### config.mk
export PLATFORM = asap7
export DESIGN_NAME = control_unit
export DESIGN_NICKNAME = d
export VERILOG_FILES = /design/src/rtl/control_unit.sv
export SDC_FILE = /design/constraint.sdc
export NUM_CORES = 1
export LEC_CHECK = 0
export BUFFER_PORTS_ARGS = -buffer_cell BUFx2_ASAP7_75t_R
export CAP_MARGIN = 15
export CORE_AREA = 2.5 2.5 6.6 6.8
export CORNER = BC
export DETAILED_ROUTE_END_ITERATION = 12
export DIE_AREA = 0 0 9.1 9.3
export PLACE_DENSITY = 0.72
export SLEW_MARGIN = 10
export SYNTH_ARGS = -nofsm -noshare
export SYNTH_HDL_FRONTEND = slang
export SYNTH_SLANG_ARGS = --single-unit
### constraint.sdc
# times in ps, capacitances in fF
create_clock -name clock -period 240 [get_ports clock]
set_input_delay 48 -clock clock [delete_from_list [all_inputs] [get_ports clock]]
set_output_delay 48 -clock clock [all_outputs]
set_load 1 [all_outputs]
### src/rtl/control_unit.sv
// rtl/control_unit.sv - multicycle processor control FSM (fetch/decode/execute/memory/writeback/halt)
// Optional WAIT_STATE_EN: FETCH and MEMORY hold until mem_ready is sampled high.
module control_unit (
  input  logic       clock,
  input  logic       reset,
  input  logic [7:0] instrucao,
  input  logic       mem_ready,
  output logic       PCwrite,
  output logic       IRwrite,
  output logic       MemRead,
  output logic       MemWrite,
  output logic       RegWrite,
  output logic [2:0] ALUop,
  output logic [1:0] OPcontrole,
  output logic       halted,
  output logic [2:0] estado
);

  typedef enum logic [2:0] {
    S_IDLE      = 3'b000,
    S_FETCH     = 3'b001,
    S_DECODE    = 3'b010,
    S_EXECUTE   = 3'b011,
    S_MEMORY    = 3'b100,
    S_WRITEBACK = 3'b101,
    S_HALT      = 3'b110,
    S_INVALID   = 3'b111
  } state_t;

  localparam logic [2:0] OP_LOAD  = 3'b100;
  localparam logic [2:0] OP_STORE = 3'b101;
  localparam logic [2:0] OP_LI    = 3'b110;
  localparam logic [2:0] OP_HALT  = 3'b111;

  state_t     state;
  state_t     state_next;
  logic [2:0] opcode;
  logic       advance;

`ifdef WAIT_STATE_EN
  assign advance = mem_ready;
  logic [4:0] unused_operand;
  assign unused_operand = instrucao[4:0];
`else
  assign advance = 1'b1;
  logic [5:0] unused_inputs;
  assign unused_inputs = {mem_ready, instrucao[4:0]};
`endif

  always_ff @(posedge clock or posedge reset) begin
    if (reset) begin
      state  <= S_IDLE;
      opcode <= 3'b000;
    end else begin
      state <= state_next;
      if (state == S_FETCH && advance)
        opcode <= instrucao[7:5];
    end
  end

  always_comb begin
    state_next = state;
    PCwrite    = 1'b0;
    IRwrite    = 1'b0;
    MemRead    = 1'b0;
    MemWrite   = 1'b0;
    RegWrite   = 1'b0;
    ALUop      = 3'b000;
    OPcontrole = 2'b00;
    halted     = 1'b0;
    case (state)
      S_IDLE: state_next = S_FETCH;
      S_FETCH: begin
        MemRead = 1'b1;
        IRwrite = 1'b1;
        // PC increments only on the cycle the instruction is actually taken
        PCwrite = advance;
        if (advance)
          state_next = S_DECODE;
      end
      S_DECODE: begin
        case (opcode)
          OP_LOAD, OP_STORE: state_next = S_MEMORY;
          OP_LI:             state_next = S_WRITEBACK;
          OP_HALT:           state_next = S_HALT;
          default:           state_next = S_EXECUTE;
        endcase
      end
      S_EXECUTE: begin
        ALUop      = opcode;
        state_next = S_WRITEBACK;
      end
      S_MEMORY: begin
        MemRead  = (opcode == OP_LOAD);
        MemWrite = (opcode == OP_STORE);
        if (advance)
          state_next = (opcode == OP_LOAD) ? S_WRITEBACK : S_FETCH;
      end
      S_WRITEBACK: begin
        RegWrite = 1'b1;
        case (opcode)
          OP_LOAD: OPcontrole = 2'b01;
          OP_LI:   OPcontrole = 2'b10;
          default: OPcontrole = 2'b00;
        endcase
        state_next = S_FETCH;
      end
      S_HALT: halted = 1'b1;
      default: state_next = S_IDLE;
    endcase
  end

  assign estado = state;

endmodule

==> flow_metrics.env, run 1 <==
export IMPL_status="complete, no violations"
export IMPL_gp_congestion=0.507
export IMPL_vdd_drop_max_v=0.00652
export IMPL_setup_violations=0
export IMPL_drc=0
export IMPL_layout_drive_gt1_share=0.529
export IMPL_clk_latency_ps=27
export IMPL_worstRegToRegCells=3
export IMPL_path_clk_slew_ps=10
export IMPL_htree_num_levels=1
export IMPL_start_kind="register"
export IMPL_diodes=0
export IMPL_path_class="reg -> out"
export IMPL_synth_seq_cells=6
export IMPL_fin_ws_ps=19.9
export IMPL_drt_first_pass_iters=2
export IMPL_timing_final_crit_share=0.917
export IMPL_fin_nets=83
export IMPL_synthTopCellsByArea="DFFASRHQNx1, AND5x1, BUFx6f"
export IMPL_pre_cts_ws_ps=51.2
export IMPL_final_hold_violation_count=0
export IMPL_synth_top_area_frac=0.339
export IMPL_route_vias_total=555
export IMPL_layout_common_cells="BUFx2, DFFASRHQNx1, TIEHIx1"
export IMPL_design_area_um2=8.65
export IMPL_synth_comb_area_leader="simple AND/OR/NAND/NOR gates"
export IMPL_finClkSkew_ps=1.20
export IMPL_dieArea_um2=84.6
export IMPL_synth_largest_area_cell="DFFASRHQNx1"
export IMPL_grt_max_degree=10
export IMPL_slowest_stage="DFFASRHQNx1"
export IMPL_synth_xor_area_frac=0
export IMPL_synth_compound_area_frac=0.135
export IMPL_cp_arrival_ps=172
export IMPL_rsz0062_at_grt="false"
export IMPL_synthCells=48
export IMPL_ios=25
export IMPL_cts_hold_buffers=0
export IMPL_cp_max_fo=9
export IMPL_finalMaxSlewViolations=0
export IMPL_critPathRequiredTime_ps=192
export IMPL_core_um2=16.4
export IMPL_cts_setup_buffers=0
export IMPL_layout_min_cycle_time_ps=220
export IMPL_cts_sinks=6
export IMPL_wirelength_um=169
export IMPL_crit_chain="INVx3, AND3x1, AND2x2, BUFx2"
export IMPL_hpwl_um=139
export IMPL_async_flop_share=1.00
export IMPL_postLayoutCoreUtil=0.527
export IMPL_cp_slowest_stage_delay_ps=63
export IMPL_die_y_um=9.30
export IMPL_grt_pass1_vias=513
export IMPL_fmax_mhz=4540
export IMPL_synth_cell_type_count=25
export IMPL_worst_hold_slack_ps=27.0
export IMPL_synthesis_area_um2=6.71
export IMPL_hp_class="in -> async"
export IMPL_yosysSeqAreaShare=0.339
export IMPL_p_per_area_nw_per_um2=38600
export IMPL_crit_family="flip-flops"
export IMPL_synth_simple_area_share=0.337
export IMPL_slew_headroom=0.811
export IMPL_area_growth_pct=28.9
export IMPL_worst_pin_slew_ps=60.5
export IMPL_nFillCells=108
export IMPL_fp_dieW_um=9.10
export IMPL_drv_cap=0
export IMPL_wl_per_cell_um=1.69
export IMPL_synth_warnings=1
export IMPL_numCtsBuffers=3
export IMPL_cts_tree="done"
export IMPL_grt_util_all_layers=0.0258
export IMPL_cp_depth=4
export IMPL_root_buffer="BUFx2"
export IMPL_synth_fa_ha_area_frac=0
export IMPL_cts_buffer_depth=2
export IMPL_grt_pass1_wl_um=265
export IMPL_drt_iter0_drc=39
export IMPL_grt_ovfl_total=0
export IMPL_critical_path_buf_inv_count=2
export IMPL_dpl_cell_area_um2=8.43
export IMPL_p_leak_nw=4.44
export IMPL_vias_per_cell=5.55
export IMPL_fin_tns_setup_ps=0
export IMPL_cts_resized=0
export IMPL_initial_utilization=0.409
export IMPL_ant_nets=0
export IMPL_synthFlopType="DFFASRHQNx1"
export IMPL_rows=15
export IMPL_final_common_cell="BUFx2"
export IMPL_cp_end_kind="primary output"
export IMPL_postSynthAreaPerCell_um2=0.140
export IMPL_port_buffers=18
## kinds of logic (layout without fill, tap and decap cells)
group | after synthesis | in the layout
compound gates | 8 | 8
other cells | 1 | 6
buf+inv | 12 | 29
simple gates | 21 | 21
flops | 6 | 6
## routing by layer
metal | global-route usage | wire (um) | up-vias
M1 | - | - | 204
M2 | 0.0431 | 55 | 309
M3 | 0.0404 | 68 | 34
M4 | 0.0308 | 36 | 8
M5 | 0.0163 | 9 | 0
M6 | 0 | 0 | 0
M7 | 0 | 0 | -
## report_power, final
group	switching (mW)	total (mW)	internal, mW
logic	0.0876	0.194	0.106
clock network	0.0139	0.0305	0.0166
registers	0.0426	0.110	0.0671
## layout make-up
cell class                      count  area (um^2)  area share
Sequential cell                     6         2.27       0.263
Clock buffer                        3        0.219      0.0253
Multi-Input combinational cell     29         3.16       0.366
Timing Repair Buffer               19         1.40       0.162
Inverter                            7        0.452      0.0523
Tie cell                            6        0.262      0.0304
Tap cell                           30        0.875       0.101
## synthesized netlist by cell type (2+ instances only)
library cell	number
AND3x1	3
AND5x1	4
NOR2x1	2
BUFx6f	3
OR4x1	3
OA21x2	3
DFFASRHQNx1	6
AND2x2	4
INVx1	4
## metrics by stage
step	std cells	power, mW
2_1_floorplan	53	0.292
3_3_place_gp	97	0.303
3_5_place_dp	97	0.305
4_1_cts	100	0.335
5_1_grt	100	0.347
6_report	100	0.334
## sequential cells by signal, indices dropped and copies added, names as in the netlist
name / cells
estado: 3
opcode: 3
## worst paths after layout
check | start | to | slack [ps]
hold reg to reg | estado[2] | estado[0] | 67
setup reg to reg | estado[0] | estado[0] | 98
hold / removal | reset | estado[0] | 27
setup / recovery | estado[1] | ALUop[2] | 20
min in group clock | instrucao[6] | opcode[1] | 53
max in group asynchronous | reset | estado[2] | 204
Power figures use the tool's default switching activity.
==> run 2, diff against run 1 <==
Settings changed: ABC_AREA set to 1, PLACE_DENSITY 0.72 to 0.73.
==> run 2 against run 1 <==
  * Design area is 5.9% higher
  * Clock power is 3% lower
  * Cell count is 7.0% higher
==> flow_metrics.env, run 2 <==
export IMPL_die_y_um=9.30
export IMPL_synth_most_common_cell="NAND2x1"
export IMPL_hp_class="in -> async"
export IMPL_critPathRequiredTime_ps=192
export IMPL_layout_drive_gt1_share=0.455
export IMPL_initial_utilization=0.422
export IMPL_hpwl_um=130
export IMPL_route_vias_total=501
export IMPL_ant_nets=0
export IMPL_ios=25
export IMPL_worst_pin_slew_ps=67.8
export IMPL_drc=0
export IMPL_setup_violations=0
export IMPL_grt_ovfl_total=0
export IMPL_synthTopCellsByArea="DFFASRHQNx1, NAND2x1, AND2x2"
export IMPL_grt_util_all_layers=0.0231
export IMPL_cp_end_kind="primary output"
export IMPL_cp_max_fo=11
export IMPL_final_common_cell="BUFx2"
export IMPL_cts_resized=0
export IMPL_start_kind="register"
export IMPL_final_hold_violation_count=0
export IMPL_finalMaxSlewViolations=0
export IMPL_cts_setup_buffers=0
export IMPL_dp_cells=104
export IMPL_area_growth_pct=32.2
export IMPL_p_per_area_nw_per_um2=36100
export IMPL_port_buffers=18
export IMPL_numCtsBuffers=3
export IMPL_vdd_drop_max_v=0.00651
export IMPL_root_buffer="BUFx2"
export IMPL_finClkSkew_ps=1.11
export IMPL_drv_cap=0
export IMPL_grt_max_degree=12
export IMPL_wirelength_um=148
export IMPL_grt_pass1_wl_um=234
export IMPL_ys_top_cells_by_count="NAND2x1, AND2x2, DFFASRHQNx1, NOR2x1, INVx1"
export IMPL_layout_common_cells="BUFx2, NAND2x1"
export IMPL_stdcell_count=107
export IMPL_cts_sinks=6
export IMPL_synthesis_area_um2=6.93
export IMPL_wl_m3_um=71
export IMPL_synthFlopType="DFFASRHQNx1"
export IMPL_fp_dieW_um=9.10
export IMPL_cts_tree="done"
export IMPL_fmax_mhz=4510
export IMPL_fin_tns_setup_ps=0
export IMPL_grt_pass1_vias=516
export IMPL_synth_seq_cells=6
export IMPL_synthCells=55
export IMPL_path_class="reg -> out"
export IMPL_vias_per_cell=4.68
export IMPL_synth_top_area_frac=0.328
export IMPL_drt_iter0_drc=0
export IMPL_rrSetupSlack_ps=88
export IMPL_nFillCells=111
export IMPL_clk_latency_ps=26
export IMPL_fin_nets=90
export IMPL_wl_m4_um=21
export IMPL_yosysSeqAreaShare=0.328
export IMPL_synth_warnings=1
export IMPL_dieArea_um2=84.6
export IMPL_gp_congestion=0.444
export IMPL_wl_m2_um=43
export IMPL_path_clk_slew_ps=9
export IMPL_diodes=0
export IMPL_drt_first_pass_iters=1
export IMPL_htree_num_levels=1
export IMPL_p_leak_nw=4.64
export IMPL_rows=15
export IMPL_timing_final_crit_share=0.923
export IMPL_layout_min_cycle_time_ps=222
export IMPL_synth_largest_area_cell="DFFASRHQNx1"
export IMPL_cts_hold_buffers=0
export IMPL_wl_per_cell_um=1.38
export IMPL_slew_headroom=0.788
export IMPL_status="complete, no violations"
export IMPL_synth_cell_type_count=21
export IMPL_postSynthAreaPerCell_um2=0.126
export IMPL_rsz0062_at_grt="false"
export IMPL_core_um2=16.4
export IMPL_cp_arrival_ps=174
export IMPL_async_flop_share=1.00
export IMPL_cts_buffer_depth=2
==> run 2: cell count changes after synthesis, moves of 3 or more <==
cell,before,now
OAI21x1,0,3
AND5x1,4,0
OR4x1,3,0
NOR2x1,2,6
NAND2x1,1,10
==> run 2: per-layer routing <==
metal | share of wire | vias up | GRT usage
M4 | 0.14 | 12 | 0.0258
M1 | - | 205 | -
M5 | 0.074 | 0 | 0.0115
M7 | 0 | - | 0
M3 | 0.48 | 23 | 0.0454
M2 | 0.29 | 261 | 0.0320
M6 | 0 | 0 | 0
==> run 2: kinds of logic after synthesis <==
logic type | share of synthesized area
flops | 0.328
other cells | 0.00632
compound gates | 0.156
buf+inv | 0.124
simple gates | 0.385
==> run 2: stage by stage <==
stage          hold WS (ps)  power (mW)  worst slack [ps]  area [um^2]   util
2_1_floorplan          40.9       0.272              79.9         7.14      -
3_3_place_gp           43.1       0.302              46.6         8.94  0.545
3_5_place_dp           44.4       0.305              46.6         8.94  0.545
4_1_cts                27.0       0.335              17.1         9.16  0.558
5_1_grt                27.0       0.347              12.8         9.16  0.558
6_report               27.4       0.330              18.5         9.16  0.558
==> run 2: final timing paths <==
check,from,end,depth (start not counted)
worst min register to register,opcode[2],opcode[2],1
worst min-delay path,reset,estado[2],2
worst max register to register,estado[0],estado[1],5
max in group asynchronous,reset,opcode[0],2
worst max-delay path,estado[0],MemRead,5
min in group clock,instrucao[7],opcode[2],3
==> run 2: power breakdown <==
part / internal, mW / switching, mW / total, mW / leakage, nW
clock network: 0.0166 / 0.0131 / 0.0297 / 0.130
logic: 0.0878 / 0.104 / 0.192 / 3.82
registers: 0.0655 / 0.0429 / 0.108 / 0.694
==> run 2: layout make-up <==
type                            instances  area, um^2  share of cell area
Multi-Input combinational cell         37        3.75               0.409
Sequential cell                         6        2.27               0.248
Timing Repair Buffer                   18        1.31               0.143
Tap cell                               30       0.875              0.0955
Inverter                                7       0.467              0.0510
Tie cell                                6       0.262              0.0287
Clock buffer                            3       0.219              0.0239
==> run 2: worst max-delay path, stage by stage, from the launching register on <==
cell and delay [ps]:
DFFASRHQNx1 68, INVx6 10, NAND2x2 10, NOR2x2 22, AO21x1 21, BUFx2 14
==> run 3, diff against run 2 <==
Settings changed: CTS_BUF_LIST set to BUFx8_ASAP7_75t_R, TNS_END_PERCENT set to 30.
==> run 3 against run 2 <==
  * Register-to-register slack is essentially flat
  * Global-route usage barely moved
  * Critical endpoint unchanged
  * Utilization grew 1.9 points
  * Largest cell class unchanged
  * Non-clock buffer count unchanged
  * Die area unchanged
  * Sequential cell count did not move
  * Clock skew decreased by 0.57 ps
  * Clock power increased by 140%
==> flow_metrics.env, run 3 (synthesized netlist as in run 2, its figures left out) <==
export IMPL_status="complete, no violations"
export IMPL_cp_slowest_stage_delay_ps=67
export IMPL_cp_max_fo=11
export IMPL_drv_cap=0
export IMPL_fmax_mhz=4440
export IMPL_final_common_cell="BUFx2"
export IMPL_ios=25
export IMPL_root_buffer="BUFx8"
export IMPL_combPwrFrac=0.517
export IMPL_dieArea_um2=84.6
export IMPL_grt_pass1_wl_um=233
export IMPL_p_per_area_nw_per_um2=39200
export IMPL_grt_ovfl_total=0
export IMPL_power_uw=371
export IMPL_worstRegToRegCells=5
export IMPL_p_switching_uw=162
export IMPL_fp_dieW_um=9.10
export IMPL_grt_util_all_layers=0.0233
export IMPL_r2r_start="estado[0]"
export IMPL_setup_violations=0
export IMPL_postLayoutCoreUtil=0.577
export IMPL_intPower_uw=210
export IMPL_drc=0
export IMPL_startpoint="estado[0]"
export IMPL_vdd_drop_max_v=0.00661
export IMPL_path_clk_slew_ps=7
export IMPL_cp_arrival_ps=177
export IMPL_cts_sinks=6
export IMPL_finalMaxSlewViolations=0
export IMPL_fin_tns_setup_ps=0
export IMPL_p_leak_nw=4.97
export IMPL_crit_chain="INVx6, NAND2x2, NOR2x2, AO21x1, BUFx2"
export IMPL_clk_latency_ps=31
export IMPL_path_class="reg -> out"
export IMPL_cts_buffer_depth=2
export IMPL_slew_headroom=0.788
export IMPL_initial_utilization=0.422
export IMPL_timing_final_crit_share=0.938
export IMPL_gp_congestion=0.444
export IMPL_cts_hold_buffers=0
export IMPL_route_vias_total=496
export IMPL_area_growth_pct=36.6
export IMPL_port_buffers=18
export IMPL_hpwl_um=130
export IMPL_grt_pass1_vias=510
export IMPL_core_um2=16.4
export IMPL_wl_per_cell_um=1.37
export IMPL_die_y_um=9.30
export IMPL_layout_common_cells="BUFx2, NAND2x1"
export IMPL_nFillCells=109
export IMPL_htree_num_levels=1
export IMPL_swShare=0.435
export IMPL_cts_resized=0
export IMPL_layout_min_cycle_time_ps=225
export IMPL_final_hold_violation_count=0
export IMPL_cp_end_kind="primary output"
export IMPL_cts_tree="done"
export IMPL_cts_setup_buffers=0
export IMPL_rrSetupSlack_ps=88
export IMPL_hp_class="in -> async"
export IMPL_wirelength_um=147
export IMPL_diodes=0
export IMPL_drt_iter0_drc=0
export IMPL_drt_first_pass_iters=1
export IMPL_worst_pin_slew_ps=67.9
export IMPL_endpoint="MemRead"
export IMPL_vias_per_cell=4.64
export IMPL_numCtsBuffers=3
export IMPL_finClkSkew_ps=0.534
export IMPL_layout_drive_gt1_share=0.455
export IMPL_rows=15
export IMPL_slowest_stage="DFFASRHQNx1"
export IMPL_seq_power_share=0.292
export IMPL_critPathRequiredTime_ps=192
export IMPL_start_kind="register"
export IMPL_ant_nets=0
export IMPL_r2r_end="estado[1]"
export IMPL_fin_nets=90
export IMPL_p_clk_frac=0.191
export IMPL_grt_max_degree=12
export IMPL_rsz0062_at_grt="false"
==> run 3: worst max-delay path: cells and delay by family (launching register included) <==
kind                   cells  cell delay (ps)
AND/OR/NAND/NOR            2               33
flip-flops                 1               67
buffers and inverters      2               24
AO/OA/AOI/OAI              1               21
==> run 3: worst min path at each step <==
stage	startpoint	to	slack (ps)	cells past startpoint
global placement	opcode[2]	opcode[2]	43	1
CTS	reset	estado[2]	23	2
finish	reset	estado[2]	24	2
detailed placement	opcode[2]	opcode[2]	44	1
floorplan	opcode[2]	opcode[2]	41	1
global route	reset	opcode[2]	24	2
==> run 3: final cells by class <==
cell class,instances,area [um^2],share of cell area
Tie cell,6,0.262,0.0277
Multi-Input combinational cell,37,3.75,0.396
Timing Repair Buffer,18,1.31,0.139
Sequential cell,6,2.27,0.240
Clock buffer,3,0.525,0.0555
Tap cell,30,0.875,0.0924
Inverter,7,0.467,0.0493
==> run 3: metrics by stage <==
step	cell area [um^2]	hold WS, ps	worst slack [ps]	instances
floorplan	7.14	40.9	79.9	60
global route	9.46	23.9	9.87	107
detailed placement	8.94	44.4	46.6	104
CTS	9.46	23.2	13.5	107
global placement	8.94	43.1	46.6	104
finish	9.46	23.7	14.8	107
==> run 3: metal layers <==
layer  vias to the layer above  global-route usage  wire length [um]
M7                           -                   0                 0
M4                          15              0.0258                21
M2                         254              0.0320                43
M1                         205                   -                 -
M3                          22              0.0450                70
M6                           0                   0                 0
M5                           0              0.0129                11
==> run 3: power groups by stage <==
stage / registers [mW] / logic (mW) / clock network [mW]
after floorplan: 0.0813 / 0.191 / 0
after global placement: 0.109 / 0.194 / 0
after detailed placement: 0.109 / 0.196 / 0
after CTS: 0.109 / 0.196 / 0.0715
after global routing: 0.111 / 0.204 / 0.0742
final: 0.108 / 0.192 / 0.0710
